**src/rtl/cmp_pkg.sv**
```systemverilog
// cmp_pkg: shared state encoding and default sizing for the compare-sharing arbiter
package cmp_pkg;
   localparam int NREQ_D = 4;
   localparam int W_D = 4;
   localparam int ID_W = $clog2(NREQ_D);
   typedef enum logic [1:0] {IDLE = 2'd0, GRANT = 2'd1, RESP = 2'd2} state_t;
endpackage

```
**src/rtl/cmp_core.sv**
```systemverilog
// cmp_core: combinational unsigned magnitude comparator
module cmp_core #(
   parameter int W = 4
) (
   input  logic [W-1:0] a,
   input  logic [W-1:0] b,
   output logic         eq,
   output logic         lt,
   output logic         gt
);
   assign eq = a == b;
   assign lt = a < b;
   assign gt = a > b;
endmodule

```
**src/rtl/cmp_share_arbiter.sv**
```systemverilog
// cmp_share_arbiter: round-robin share of one comparator among NREQ requesters
module cmp_share_arbiter
   import cmp_pkg::*;
#(
   parameter int NREQ = NREQ_D,
   parameter int W = W_D,
   localparam int IW = $clog2(NREQ)
) (
   input  logic            clk,
   input  logic            rst,
   input  logic [NREQ-1:0] req,
   input  logic [NREQ*W-1:0] a_in,
   input  logic [NREQ*W-1:0] b_in,
   output logic [NREQ-1:0] gnt,
   output logic            busy,
   output logic            rsp_valid,
   output logic [IW-1:0]   rsp_id,
   output logic            rsp_equal,
   output logic            rsp_lesser,
   output logic            rsp_greater
);
   state_t        state;
   logic [IW-1:0] ptr, pick, id;
   logic [W-1:0]  opa, opb;
   logic          eq, lt, gt;
   int            j;

   // descending scan so the lowest offset from ptr wins
   always_comb begin
      pick = '0;
      j = 0;
      for (int i = NREQ - 1; i >= 0; i--) begin
         j = int'(ptr) + i;
         j = j >= NREQ ? j - NREQ : j;
         if (req[j]) pick = IW'(j);
      end
   end

   cmp_core #(.W(W)) u_core (.a(opa), .b(opb), .eq(eq), .lt(lt), .gt(gt));

   always_ff @(posedge clk) begin
      if (rst) begin
         state <= IDLE;
         ptr <= '0;
         id <= '0;
         opa <= '0;
         opb <= '0;
         gnt <= '0;
         busy <= 1'b0;
         rsp_valid <= 1'b0;
         rsp_id <= '0;
         {rsp_equal, rsp_lesser, rsp_greater} <= 3'b000;
      end else begin
         case (state)
            IDLE: if (|req) begin
               gnt <= NREQ'(1) << pick;
               opa <= a_in[int'(pick)*W +: W];
               opb <= b_in[int'(pick)*W +: W];
               id <= pick;
               ptr <= pick == IW'(NREQ - 1) ? '0 : pick + 1'b1;
               busy <= 1'b1;
               state <= GRANT;
            end
            GRANT: begin
               gnt <= '0;
               rsp_valid <= 1'b1;
               rsp_id <= id;
               {rsp_equal, rsp_lesser, rsp_greater} <= {eq, lt, gt};
               state <= RESP;
            end
            default: begin
               gnt <= '0;
               busy <= 1'b0;
               rsp_valid <= 1'b0;
               rsp_id <= '0;
               {rsp_equal, rsp_lesser, rsp_greater} <= 3'b000;
               state <= IDLE;
            end
         endcase
      end
   end
endmodule

```
**config.mk**
```make
export PLATFORM = ihp-sg13g2
export DESIGN_NAME = cmp_share_arbiter
export DESIGN_NICKNAME = d
export VERILOG_FILES = /design/src/rtl/cmp_pkg.sv /design/src/rtl/cmp_core.sv /design/src/rtl/cmp_share_arbiter.sv
export SDC_FILE = /design/constraint.sdc
export NUM_CORES = 1
export LEC_CHECK = 0
export BUFFER_PORTS_ARGS = -buffer_cell sg13g2_buf_2
export CORE_MARGIN = 18
export CORE_UTILIZATION = 48
export CTS_BUF_LIST = sg13g2_buf_16
export CTS_CLUSTER_DIAMETER = 200
export DETAILED_ROUTE_END_ITERATION = 8
export GPL_TIMING_DRIVEN = 0
export HOLD_SLACK_MARGIN = 0.15
export PLACE_DENSITY_LB_ADDON = 0.3
export SLEW_MARGIN = 15
export SYNTH_ARGS = -nofsm -noshare
export SYNTH_HDL_FRONTEND = slang
export SYNTH_SLANG_ARGS = --single-unit
```
**constraint.sdc**
```tcl
create_clock -name clk -period 1.1 [get_ports clk]
set_input_delay 0.11 -clock clk [delete_from_list [all_inputs] [get_ports clk]]
set_output_delay 0.11 -clock clk [all_outputs]
set_load 0.1 [all_outputs]
```
* Word level (Yosys, flattened, before mapping) *
Index checks and enable logic that the tools add are counted.

operators by class
  add/subtract/negate cells = 8
  order comparisons = 10
  equal/unequal tests = 4
  shifts and indexed selects = 3
  mux-type cells = 30
  bitwise operators = 2
  reductions and logical operators = 5

operators by type and width
  kind                                                  number
  < comparator 32 x 4 -> 1 bit (second input constant)  4
  2-to-1 mux 32 bit                                     4
  indexed part select 16 x 5 -> 4 bit                   2
  2-to-1 mux 2 bit                                      6
  subtractor 3 x 3 -> 4 bit (second input constant)     3
  case mux 1 bit (2 select lines)                       5
  >= comparator 3 bit (second input constant)           3
  2-to-1 mux 1 bit                                      9
  binary-select mux 1 bit (select 2 bit)                4
  case mux 2 bit (2 select lines)                       2
  adder 2 x 2 -> 3 bit (second input constant)          2
  equality test 4 bit                                   1
  greater-than comparator 4 bit                         1
  < comparator 4 bit                                    1
  AND reduction 2 bit                                   2
  OR reduction 4 bit                                    1
  left shift 1 x 2 -> 4 bit (first input constant)      1
  subtractor 2 x 3 -> 4 bit (second input constant)     1
  adder 2 x 1 -> 3 bit (second input constant)          1
  >= comparator 2 x 3 -> 1 bit (second input constant)  1
  adder 2 x 1 -> 2 bit (second input constant)          1
  equality test 2 x 1 -> 1 bit (second input constant)  1
  equality test 2 bit (second input constant)           1
  logical NOT 2 bit                                     1
  other kinds (3)                                       4

word-level totals
  flip-flop bits (word level) = 25
  output and inout bits = 11
  word-level logic and storage cells = 74

* Depth between registers and ports, before layout *
Gate-level depths: netlist of the first run.

  depth in word-level cells = 12
  gate-level depth with buffers = 7

* Cells and area by module *
A second synthesis of the first run with hierarchy kept.

unflattened totals
  cell total of the unflattened synthesis = 206
  area total of the unflattened synthesis = 2962.7 µm²

modules (own cells, without submodules)
  module             times used  cells an instance  area an instance (µm²)  seq. area each (µm²)
  cmp_share_arbiter  1           185                2754.0                  1224.7
  cmp_core           1           21                 208.7                   0.0

* Least setup slack after synthesis of the first run *
Ideal clock, no wire load.

  path kind = flip-flop to flip-flop
  from = register ptr[1]
  to = register opa[2]
  setup time = 0.127 ns
  arrival time = 0.897 ns
  required time = 0.973 ns
  setup slack = 0.076 ns
  stages on the path, launching flop included = 8
  cell sequence = dfrbpq_1 -> inv_1 -> or4_1 -> buf_2 -> buf_4 -> and3_1 -> o21ai_1 -> nand3_1

between the ends
  cells in the longest elaborated chain, start to end = 11
  elaborated cells between the ends (all ways) = 32
  those cells by class = 7 x add/sub; 4 x order compare; 1 x shift; 20 x mux

RTL lines
  element                                                           RTL line                 text
  start: declaration                                                cmp_share_arbiter.sv:23  logic [IW-1:0] ptr, pick, id;
  start signal: assignment                                          cmp_share_arbiter.sv:60  ptr <= pick == IW'(NREQ - 1) ? '0 : pick + 1'b1;
  adder 2 x 2 -> 3 bit                                              cmp_share_arbiter.sv:33  j = int'(ptr) + i;
  subtractor 3 x 3 -> 4 bit or >= comparator 3 bit (tied branches)  cmp_share_arbiter.sv:34  j = j >= NREQ ? j - NREQ : j;
  2-to-1 mux 32 bit                                                 cmp_share_arbiter.sv:34
  binary-select mux 1 bit (select 2 bit)                            cmp_share_arbiter.sv:35  if (req[j]) pick = IW'(j);
  2-to-1 mux 1 bit (implied by the code) (2 in series)              cmp_share_arbiter.sv:35
  2-to-1 mux 2 bit (3 in series)                                    cmp_share_arbiter.sv:35
  2-to-1 mux 2 bit *                                                cmp_share_arbiter.sv:35
  indexed part select 16 x 5 -> 4 bit *                             cmp_share_arbiter.sv:57  opa <= a_in[int'(pick)*W +: W];
  end signal: assignment                                            cmp_share_arbiter.sv:57
  end: declaration                                                  cmp_share_arbiter.sv:24  logic [W-1:0] opa, opb;

Mark *: on every way between the ends. The rest lies on a longest branch, timed or not. The select of a mux whose other input is x is not followed.
A chain may end at the register's enable or synchronous reset.

* Worst setup path in the final report of the first run *
  from = register ptr[1]
  to = register opa[3]

The elaborated chain is that of the path after synthesis.

==> results.md, run 1 <==
* Startpoint of the worst hold path: a_in[6]
* Global routing usage summed across all routing layers at under 10%
* CP arrival at roughly 1100 ps
* Synth-to-Final Area Change at 44.8%
* Core box area at about 0.0059 mm²
* Status: complete, but fails checks
* Post-route setup slack at -3.67 ps
* Count of TritonRoute iterations in the first routing pass at 4
* Number of nets at the end of the flow at about 350
* Starting utilization of the core area at roughly 50%
* TritonCTS Buffers at 5
* Metal4 wirelength from detailed routing at just under 100 µm
* Vias at approximately 1,700
* Final cell utilization of the core at a little over 70%
* Max-capacitance violation count at 0
* Final RePlAce weighted congestion at roughly 0.53
* Number of top-level pins at 49
* Cells on worst reg2reg path at 8
* Clock edge transition at the registers on the reported setup and hold paths at 20 ps
* Max Slew Vio Count at 0
* Transition at the pin with the smallest max-transition slack at 400 ps
* Die boundary height at 114 µm
* Unrepaired setup endpoints after global routing: yes
* Max-fanout violation count at 0
* Metal3 WL at ~2800 µm
* Fraction of final layout cells sized beyond drive strength 1 at about 28%
* FMAX at slightly above 900 MHz
* Clk Tree Root Cell: buf_16
* Biggest area contributors in the synthesized netlist: dfrbpq_1 (42%), o21ai_1 (7.4%), a21oi_1 (7.1%)
* Slowest CP cell: or4_1
* Half-perimeter wire length after detailed placement at around 4800 µm
* Critical path's top delay family: simple AND/OR/NAND/NOR gates
* Violated checks: negative setup slack
* First-pass GRT wire length at between 9000 and 10,000 µm
* Final critical path time including I/O delays and setup at between 1000 and 1500 ps
* Post-synthesis cell count at between 200 and 250
* Setup slack on the worst flop-to-flop path at -4 ps
* Die outline width at between 100 and 150 µm
* Endpoint of the worst hold path: opa[2]
* Power after layout at approximately 3200 µW
* Worst Clk Skew at approximately 1.6 ps
* Peak fanout along the critical path at 8
* Initial drt markers at 94
* Clock tree from TritonCTS: done
* Average cell area after synthesis at approximately 14 µm²
* Final hold violation count at 0
* Worst hold-check path type: input pin to flop
* RR Endpoint: opa[3]
* Type of the setup path with the least slack: flop to flop
* Yosys cell types at 28
* Setup-failing EPs final at 1
* Number of global-route vias before repair at approximately 1,600
* Cell type with the highest occurrence count on the critical path: buf_8
* Register bit total from synthesis at 25
* Fraction of synthesized cell area taken by the top area cell type at 41.8%
* Diodes inserted at 0
* Worst-case headroom to the max-slew limit at a little over four fifths
* Overall die area at roughly 0.013 mm²
* Placed Area at 0.00361 mm²
* Crit path launch type: flop
* Endpoint type of the worst setup path: flop
* Tap Count at 0
* Count of yosys warnings during synthesis at 1
* Largest net degree at the start of global routing at 9
* GRT Residual Overflow at 0
* Crit path buffers/inverters at 4
* Average detailed-routed wire length per instance at approximately 20 µm
* Worst endpoint required time at approximately 1100 ps
* Post-route standard cell area excluding fillers at approximately 0.0042 mm²
* Maximum clock insertion buffer count at 2
* Peak per-stage delay on the critical path at 220 ps
* Sum of routed wire length over all layers at approximately 6400 µm
* Instance count along the most critical hold path at 5
* Netlist Area Pre-Place at roughly 0.0029 mm²
* Critical path origin: ptr[1]
* H-tree lvl count at 2
* Worst skew pair latency at between 100 and 150 ps
* Total Neg Setup Slack at -3.67 ps
* Highest metal used: Metal4
* Antenna violations before repair at 0
* Final worst-path cycle share at 100%
* Detail-routed via count per cell at 5.33
* Sink Count at 25
* Area leader, netlist: dfrbpq_1
* Pwr dens at 752 mW/mm²
* Total leakage power at around 0.13 µW
* CP Cell Sequence: inv_2, or4_1, buf_8, buf_8, buf_16, and3_1, o21ai_1, nand3_1
* # port buffers at 48
* FP Rows at 20
* Routed length on Metal2 at approximately 3600 µm
* ANT nets after route at 0
* Total DRC errors in the routed layout at 0
* Reg-to-reg startpoint: ptr[1]
* Sequential-to-total area share from yosys stat at around two fifths
* Maximum ir drop on the vdd rail at ~2700 µV
* FILL cells at roughly 280
[logic make-up (layout without fill, tap and decap cells)]
| logic type | count (synthesis) | count (layout) | share of synthesized area, % |
|---|---|---|---|
| muxes | 2 | 2 | 1.36 |
| xor gates and xnor gates | 3 | 3 | 1.49 |
| other | 1 | 25 | 0.248 |
| and+or+nand+nor | 83 | 83 | 28.4 |
| AOI/OAI and AO/OA | 54 | 54 | 17.7 |
| DFF | 25 | 25 | 41.8 |
| buffers and inverters | 36 | 120 | 8.98 |
[power by group]
part	total [µW]	internal (µW)	switching [µW]
clock	930	670	260
combinational	817	375	442
sequential	1450	1390	54.9
[through the flow]
step	setup WS [ps]	instances	hold WS [ps]
after floorplan	75.6	228	163
after global routing	-76.8	312	258
after detailed placement	-199	285	278
after CTS	2.70	301	238
after global placement	-65.5	276	274
final	-3.67	312	249
[per-layer routing]
metal   track usage, %  vias up
Metal1               -      908
Metal2            17.1      722
Metal3            10.3       33
Metal4          0.0746        0
Metal5               0        -
[cells in the mapped netlist]
| cell type | instances |
|---|---|
| a21oi_1 | 23 |
| nand2_1 | 11 |
| or4_1 | 3 |
| nand3b_1 | 1 |
| mux2_2 | 2 |
| and2_1 | 5 |
| a21oi_2 | 3 |
| nor4_2 | 2 |
| a22oi_1 | 2 |
| buf_4 | 3 |
| buf_8 | 1 |
| nand4_1 | 1 |
| nand2b_1 | 8 |
| xor2_1 | 1 |
| or3_2 | 1 |
| a21o_1 | 1 |
| a221oi_1 | 1 |
| xnor2_1 | 2 |
| o21ai_1 | 24 |
| dfrbpq_1 | 25 |
| nor2b_1 | 7 |
| and3_1 | 16 |
| buf_2 | 6 |
| nand3_1 | 17 |
| nor3_1 | 5 |
| inv_1 | 26 |
| nor2_1 | 6 |
| tiehi | 1 |
[placed cells by master (no fill, tap or decap), types with 2 or more instances in the layout]
cell | Yosys | final
buf_4 | 3 | 2
nand2b_1 | 8 | 8
or4_1 | 3 | 3
dfrbpq_1 | 25 | 23
and3_1 | 16 | 16
and2_1 | 5 | 4
nand3_1 | 17 | 17
tiehi | 1 | 25
nor2_1 | 6 | 6
nor3_1 | 5 | 4
a21oi_1 | 23 | 23
nor2b_1 | 7 | 6
nand2_1 | 11 | 10
xnor2_1 | 2 | 2
buf_1 | 0 | 19
inv_1 | 26 | 28
buf_8 | 1 | 11
nor4_2 | 2 | 2
buf_16 | 0 | 7
o21ai_1 | 24 | 24
mux2_2 | 2 | 2
a22oi_1 | 2 | 2
a21oi_2 | 3 | 3
dfrbpq_2 | 0 | 2
buf_2 | 6 | 51
[worst max-delay path by stage]
stage | to | slack, ps | depth (start not counted)
after floorplan | opa[2] | 80 | 7
after global placement | opa[2] | -70 | 6
after detailed placement | opa[2] | -200 | 6
after CTS | opb[3] | 3 | 7
after global routing | opb[0] | -80 | 7
final | opa[3] | -4 | 8
[flip-flops by register name, indices dropped and copies added (netlist names), 2 cells and up]
signal and cells:
state 2, rsp_id 2, gnt 4, opb 4
id 2, opa 4, ptr 2
[what timing repair did]
action,in CTS,in global routing
hold endpoints to repair,3,0
setup endpoints to repair,11,11
resized for setup,15,20
hold buffers,1,0
pin swaps,11,18
setup buffers,7,12
[layout make-up]
| type | count | area, µm² | share of cell area [%] |
|---|---|---|---|
| inverter | 26 | 143 | 3.38 |
| clock inverter | 3 | 16.3 | 0.385 |
| buffer | 9 | 169 | 3.98 |
| clock buffer | 5 | 227 | 5.34 |
| sequential | 25 | 1230 | 28.9 |
| timing repair buffer | 77 | 827 | 19.5 |
| tie | 25 | 181 | 4.28 |
| multi-input combinational | 142 | 1450 | 34.2 |
[worst min-delay path, delay by kind of cell]
kind | cells | cell delay, ps
compound gates | 2 | 100
buf+inv | 2 | 80
simple gates | 1 | 40
No activity file was read; power rests on OpenSTA's default activity.
==> inputs of run 2 (changes only) <==
--- a/config.mk
+++ b/config.mk
@@ -6,6 +6,8 @@
 export NUM_CORES = 1
 export LEC_CHECK = 0
 export BUFFER_PORTS_ARGS = -buffer_cell sg13g2_buf_2
+export CAP_MARGIN = 5
+export CORE_ASPECT_RATIO = 1.2
 export CORE_MARGIN = 18
 export CORE_UTILIZATION = 48
 export CTS_BUF_LIST = sg13g2_buf_16
==> results.md, run 2 (synthesis results as in run 1) <==
* CP Cell Sequence: nor2b_2, or4_1, buf_8, buf_16, buf_16, and3_1, o21ai_1, nand3_1 (was inv_2, or4_1, buf_8, buf_8, buf_16, and3_1, o21ai_1, nand3_1)
* Max Slew Vio Count at 0 (unchanged)
* Clk Tree Root Cell: buf_16 (unchanged)
* Sink Count at 25 (unchanged)
* Metal3 WL at 2700 µm (was 2760 µm)
* First-pass GRT wire length at 9810 µm (was 9510 µm)
* CP arrival at 1150 ps (was 1110 ps)
* Worst hold slack at 261 ps (was 249 ps)
* Number of nets at the end of the flow at 350 (was 349)
* GRT Residual Overflow at 0 (unchanged)
* Highest-count cells in the layout ignoring fill and taps: buf_2 (53), inv_1 (28), tiehi (25) (was buf_2 (51), inv_1 (28), tiehi (25))
* Fraction of final layout cells sized beyond drive strength 1 at 30.0% (was 27.6%)
* Sum of routed wire length over all layers at 7080 µm (was 6420 µm)
* Total DRC errors in the routed layout at 0 (unchanged)
* Peak fanout along the critical path at 8 (unchanged)
* Largest net degree at the start of global routing at 9 (unchanged)
* Final hold violation count at 0 (unchanged)
* Die outline width at 107 µm (was 114 µm)
* Placement Setup Slack at -198 ps (was -199 ps)
* Clock edge transition at the registers on the reported setup and hold paths at 20 ps (about the same)
* Maximum ir drop on the vdd rail at 4200 µV (was 2700 µV)
* Slowest CP cell: or4_1 (unchanged)
* Maximum clock insertion buffer count at 2 (unchanged)
* # port buffers at 48 (unchanged)
* Total Neg Setup Slack at -85.3 ps (was -3.67 ps)
* Final RePlAce weighted congestion at 0.533 (was 0.526)
* Tap Count at 0 (unchanged)
* Synth-to-Final Area Change at 50.3% (was 44.8%)
* Transition at the pin with the smallest max-transition slack at 341 ps (was 400 ps)
* Overall die area at 0.0130 mm² (about the same)
* Worst Clk Skew at 1.07 ps (was 1.65 ps)
* Sequential cell area at 0.00123 mm² (about the same)
* Status: complete, but fails checks (unchanged)
* Post-route standard cell area excluding fillers at 0.00440 mm² (was 0.00424 mm²)
* Starting utilization of the core area at 49.6% (was 49.8%)
* Initial drt markers at 126 (was 94)
* Placed Area at 0.00361 mm² (unchanged)
* Multi-input logic area at 0.00148 mm² (was 0.00145 mm²)
* Die boundary height at 122 µm (was 114 µm)
* Total leakage power at 0.137 µW (was 0.133 µW)
* Detail-routed via count per cell at 5.73 (was 5.33)
* Vias at 1,792 (was 1,663)
* Half-perimeter wire length after detailed placement at 4790 µm (was 4750 µm)
* Unrepaired setup endpoints after global routing: yes (unchanged)
* Setup-failing EPs final at 6 (was 1)
* Worst-case headroom to the max-slew limit at 86.4% (was 84.0%)
* Final worst-path cycle share at 104% (was 100%)
* Final critical path time including I/O delays and setup at 1150 ps (was 1100 ps)
* Global routing usage summed across all routing layers at 6.80% (was 6.67%)
* Count of TritonRoute iterations in the first routing pass at 4 (unchanged)
* Number of global-route vias before repair at 1,697 (was 1,634)
* Antenna violations before repair at 0 (unchanged)
* Cell type with the highest occurrence count on the critical path: buf_16 (was buf_8)
* Post-route setup slack at -45.1 ps (was -3.67 ps)
* Average detailed-routed wire length per instance at 22.6 µm (was 20.6 µm)
* Worst endpoint required time at 1100 ps (about the same)
* Clock tree from TritonCTS: done (unchanged)
* Max-capacitance violation count at 0 (unchanged)
* ANT nets after route at 0 (unchanged)
* TritonCTS Buffers at 5 (unchanged)
* FILL cells at 247 (was 284)
* Worst skew pair latency at 130 ps (about the same)
* Diodes inserted at 0 (unchanged)
* H-tree lvl count at 2 (unchanged)
* Commonest non-fill, non-tap cell in the layout: buf_2 (unchanged)
* Final cell utilization of the core at 74.5% (was 72.2%)
* Peak per-stage delay on the critical path at 230 ps (was 220 ps)
* Top Registers: gnt x4, opa x4, opb x4 (unchanged)
* Pwr dens at 745 mW/mm² (was 752 mW/mm²)
* Type of the setup path with the least slack: flop to flop (unchanged)
* Number of top-level pins at 49 (unchanged)
* Crit path launch type: flop (unchanged)
* Worst hold-check path type: input pin to flop (unchanged)
* Violated checks: negative setup slack (unchanged)
* Core box area at 0.00591 mm² (was 0.00588 mm²)
* Metal4 wirelength from detailed routing at 429 µm (was 97 µm)
* FMAX at 873 MHz (was 906 MHz)
* Max-fanout violation count at 0 (unchanged)
* Endpoint type of the worst setup path: flop (unchanged)
* FP Rows at 22 (was 20)
* Routed length on Metal2 at 3950 µm (was 3560 µm)
[run 2: changes by cell type in the layout (fill, tap and decap cells not counted), sizes merged]
cell,previous run,this run
buf,90,91
[run 2: critical path: cells and delay by family, from the launching register on]
kind	cells	cell delay, ps
AND/OR/NAND/NOR	4	450
buffers and inverters	3	240
flip-flops	1	200
AO/OA/AOI/OAI	1	130
[run 2: worst paths after layout]
path                   from         to  slack, ps  cells after the start
setup / recovery     ptr[0]     opb[0]        -50                      8
hold / removal          rst  rsp_id[1]        260                      3
setup reg to reg     ptr[0]     opb[0]        -50                      8
hold reg to reg   rsp_equal  rsp_equal        280                      2
[run 2: what timing repair did]
item                                   4_1_cts  5_1_grt
resized for setup                           16       33
setup endpoints to repair                   11       13
endpoints found under the hold margin        3        0
setup buffers                               11        8
hold buffers                                 1        0
pin swaps                                    7       31
[run 2: stage by stage]
step | std cells | power, µW
floorplan | 228 | 1930
global placement | 276 | 2080
detailed placement | 285 | 2110
CTS | 305 | 3100
global route | 313 | 3410
finish | 313 | 3280
[run 2: layer usage]
metal,track usage (%),part of all wire (%),vias up
Metal1,-,-,920
Metal3,9.77,38,83
Metal4,0.372,6.1,0
Metal2,18.1,56,789
Metal5,0,0,-
[run 2: report_power, final]
group | switching (µW) | internal (µW) | total, µW
logic | 474 | 428 | 902
registers | 54.0 | 1390 | 1450
clock network | 264 | 670 | 934
total | 792 | 2490 | 3280
[run 2: area by class of cell]
type                            count  area share (%)
Clock buffer                        5            5.15
Inverter                           26            3.26
Tie cell                           25            4.12
Multi-Input combinational cell    142            33.6
Timing Repair Buffer               77            19.7
Sequential cell                    25            27.9
Buffer                             10            5.85
Clock inverter                      3           0.371
==> inputs of run 3 (changes only) <==
--- a/config.mk
+++ b/config.mk
@@ -5,6 +5,7 @@
 export SDC_FILE = /design/constraint.sdc
 export NUM_CORES = 1
 export LEC_CHECK = 0
+export ABC_AREA = 1
 export BUFFER_PORTS_ARGS = -buffer_cell sg13g2_buf_2
 export CAP_MARGIN = 5
 export CORE_ASPECT_RATIO = 1.2
==> constraint.sdc (replaced) <==
create_clock -name clk -period 1 [get_ports clk]
set_input_delay 0.1 -clock clk [delete_from_list [all_inputs] [get_ports clk]]
set_output_delay 0.1 -clock clk [all_outputs]
set_load 0.1 [all_outputs]
==> results.md, run 3 <==
* Top Registers: gnt x4, opa x4, opb x4 (unchanged)
* Count of TritonRoute iterations in the first routing pass at 4 (unchanged)
* Post-synthesis cell count at 225 (was 204)
* CP arrival at 1470 ps (was 1150 ps)
* FMAX at 684 MHz (was 873 MHz)
* Final critical path time including I/O delays and setup at 1460 ps (was 1150 ps)
* RR Endpoint: opa[0] (was opb[0])
* Tap Count at 0 (unchanged)
* Number of top-level pins at 49 (unchanged)
* Total leakage power at 0.130 µW (was 0.137 µW)
* Cells on worst reg2reg path at 15 (was 8)
* Sum of routed wire length over all layers at 7090 µm (was 7080 µm)
* Max Slew Vio Count at 0 (unchanged)
* Clk Tree Root Cell: buf_16 (unchanged)
* Final hold violation count at 0 (unchanged)
* Max-fanout violation count at 0 (unchanged)
* Starting utilization of the core area at 49.8% (was 49.6%)
* Detail-routed via count per cell at 5.22 (was 5.73)
* Most used standard cells in the synthesized netlist: nand3_1 (34), nand2_1 (32), inv_1 (27), dfrbpq_1 (25), nor2_1 (22) (was inv_1 (26), dfrbpq_1 (25), o21ai_1 (24), a21oi_1 (23), nand3_1 (17))
* Crit path buffers/inverters at 5 (was 3)
* Unrepaired setup endpoints after global routing: yes (unchanged)
* Status: complete, but fails checks (unchanged)
* Transition at the pin with the smallest max-transition slack at 301 ps (was 341 ps)
* Global routing usage summed across all routing layers at 7.37% (was 6.80%)
* Die boundary height at 122 µm (about the same)
* Highest-count cells in the layout ignoring fill and taps: buf_2 (54), nand3_1 (34), nand2_2 (25), tiehi (25), inv_1 (24) (was buf_2 (53), inv_1 (28), tiehi (25))
* Initial drt markers at 102 (was 126)
* TritonCTS Buffers at 5 (unchanged)
* Slowest CP cell: dfrbpq_2 (was or4_1)
* Peak fanout along the critical path at 8 (unchanged)
* Routed length on Metal2 at 4140 µm (was 3950 µm)
* Largest net degree at the start of global routing at 9 (unchanged)
* Reg-to-reg startpoint: ptr[0] (unchanged)
* Total Neg Setup Slack at -6090 ps (was -85.3 ps)
* Total DRC errors in the routed layout at 0 (unchanged)
* Critical path's top delay family: simple AND/OR/NAND/NOR gates (unchanged)
* Violated checks: negative setup slack (unchanged)
* # port buffers at 48 (unchanged)
* ANT nets after route at 0 (unchanged)
* Die outline width at 108 µm (was 107 µm)
* First-pass GRT wire length at 10,600 µm (was 9810 µm)
* Depth of the critical timing path with buffers and inverters included at 15 (was 8)
* Top flip-flop cell by instance count after synthesis: dfrbpq_1 (unchanged)
* Setup slack on the worst flop-to-flop path at -460 ps (was -50 ps)
* Endpoint type of the worst setup path: flop (unchanged)
* Maximum clock insertion buffer count at 2 (unchanged)
* Biggest area contributors in the synthesized netlist: dfrbpq_1 (42%), nand3_1 (10%), nand2_1 (7.9%) (was dfrbpq_1 (42%), o21ai_1 (7.4%), a21oi_1 (7.1%))
* Worst-case headroom to the max-slew limit at 88.0% (was 86.4%)
* Worst Setup EP: opa[0] (was opb[0])
* Commonest non-fill, non-tap cell in the layout: buf_2 (unchanged)
* Synth-to-Final Area Change at 49.3% (was 50.3%)
* Diodes inserted at 0 (unchanged)
* Worst hold slack at 228 ps (was 261 ps)
* Final RePlAce weighted congestion at 0.548 (was 0.533)
* Leading cell type by number of instances after synthesis: nand3_1 (was inv_1)
* GRT Residual Overflow at 0 (unchanged)
* Number of global-route vias before repair at 1,739 (was 1,697)
* Worst endpoint required time at 1010 ps (was 1100 ps)
* Antenna violations before repair at 0 (unchanged)
* Fraction of synthesized cell area taken by the top area cell type at 41.6% (was 41.8%)
* FILL cells at 277 (was 247)
* Final worst-path cycle share at 146% (was 104%)
* Worst skew pair latency at 130 ps (about the same)
* Yosys cell types at 23 (was 28)
* Sequential-to-total area share from yosys stat at 41.6% (was 41.8%)
* Fraction of final layout cells sized beyond drive strength 1 at 36.1% (was 30.0%)
* Count of yosys warnings during synthesis at 1 (unchanged)
* Critical path origin: ptr[0] (unchanged)
* Type of the setup path with the least slack: flop to flop (unchanged)
* FP Rows at 22 (unchanged)
* Sink Count at 25 (unchanged)
* Netlist Area Pre-Place at 0.00294 mm² (was 0.00293 mm²)
* Half-perimeter wire length after detailed placement at 5120 µm (was 4790 µm)
* Average cell area after synthesis at 13.1 µm² (was 14.4 µm²)
* Metal4 wirelength from detailed routing at 221 µm (was 429 µm)
* CP Cell Sequence: buf_16, nand2_2, inv_1, nor2_2, nor2_1, nor2_2, buf_1, buf_1, a21oi_1, nor2_2, buf_8, nand3_1, nand3_1, nor2b_1, nor2b_1 (was nor2b_2, or4_1, buf_8, buf_16, buf_16, and3_1, o21ai_1, nand3_1)
* Clock edge transition at the registers on the reported setup and hold paths at 20 ps (about the same)
* Worst hold-check path type: input pin to flop (unchanged)
* Pwr dens at 1620 mW/mm² (was 745 mW/mm²)
* Crit path launch type: flop (unchanged)
* Average detailed-routed wire length per instance at 20.8 µm (was 22.6 µm)
* Post-route setup slack at -462 ps (was -45.1 ps)
* Metal3 WL at 2740 µm (was 2700 µm)
* H-tree lvl count at 2 (unchanged)
* Peak per-stage delay on the critical path at 200 ps (was 230 ps)
* Number of nets at the end of the flow at 378 (was 350)
* Overall die area at 0.0131 mm² (was 0.0130 mm²)
* Clock tree from TritonCTS: done (unchanged)
* Core box area at 0.00591 mm² (unchanged)
* Max-capacitance violation count at 0 (unchanged)
* Area leader, netlist: dfrbpq_1 (unchanged)
* Maximum ir drop on the vdd rail at 17,600 µV (was 4200 µV)
* Register bit total from synthesis at 25 (unchanged)
* Worst Clk Skew at 0.702 ps (was 1.07 ps)
* Vias at 1,781 (was 1,792)
* Setup-failing EPs final at 16 (was 6)
* Cell type with the highest occurrence count on the critical path: nor2_2 (was buf_16)
## run 3: cell types whose count changed in the layout (fill, tap and decap cells not counted), moves of 5 or more
cell	previous run	this run
and3_1	16	0
nand2_1	10	19
nand2_2	1	25
nand2b_1	8	3
nand3_1	17	34
nor2_1	6	17
nor2_2	0	12
nor2b_1	6	16
o21ai_1	24	11
## run 3: cell type report
| type | count | area [µm²] | area share, % |
|---|---|---|---|
| repair buffers | 85 | 925 | 21.0 |
| clock inverters | 3 | 16.3 | 0.371 |
| clock buffers | 5 | 227 | 5.16 |
| plain buffers | 3 | 56.2 | 1.28 |
| multi-input cells | 166 | 1570 | 35.7 |
| flip-flops and latches | 25 | 1230 | 27.9 |
| inverters | 29 | 191 | 4.33 |
| tie cells | 25 | 181 | 4.13 |
## run 3: per-stage QoR
step / util (%) / instances / worst slack [ps] / power [µW] / area [µm²]
finish: 74.4 / 341 / -462 / 7140 / 4400
global route: 74.4 / 341 / -552 / 7520 / 4400
CTS: 70.5 / 329 / -367 / 6470 / 4160
detailed placement: 62.0 / 305 / -816 / 4800 / 3660
global placement: 61.0 / 297 / -406 / 4640 / 3600
floorplan: - / 249 / -211 / 4130 / 3170
## run 3: kinds of logic after synthesis
group	Yosys count	synth area share, %
other cells	1	0.246
simple gates	130	38.0
xor+xnor	2	0.986
compound gates	34	10.7
buf+inv	33	8.44
flops	25	41.6
## run 3: timing repair
| item | 4_1_cts | 5_1_grt |
|---|---|---|
| pin swaps | 11 | 16 |
| setup endpoints to repair | 17 | 21 |
| setup buffers | 16 | 12 |
| endpoints found under the hold margin | 1 | 0 |
| hold buffers | 1 | 0 |
| resized for setup | 31 | 27 |
## run 3: report_power, final
part,internal (µW),switching (µW),total [µW]
sequential,1830,125,1950
clock,737,286,1020
combinational,1960,2200,4170
total,4530,2620,7140
## run 3: how the worst min path moves through the flow
stage	startpoint	endpoint	slack (ps)	cells after the start
3_5_place_dp	rst	id[0]	270	2
2_1_floorplan	rst	id[0]	150	1
4_1_cts	rst	opb[2]	220	3
5_1_grt	rst	opb[0]	240	3
3_3_place_gp	rst	id[0]	270	2
6_report	rst	opb[2]	230	3
## run 3: tightest hold or removal path, cell delays in order
cell and delay, ps:
buf_2 90, o21ai_1 60, nor2b_1 70
## run 3: layer usage
metal   vias to the layer above  global-route usage (%)  share of wire (%)
Metal5                        -                       0                  0
Metal4                        0                       0                3.1
Metal3                       55                    10.5                 39
Metal2                      766                    20.0                 58
Metal1                      960                       -                  -
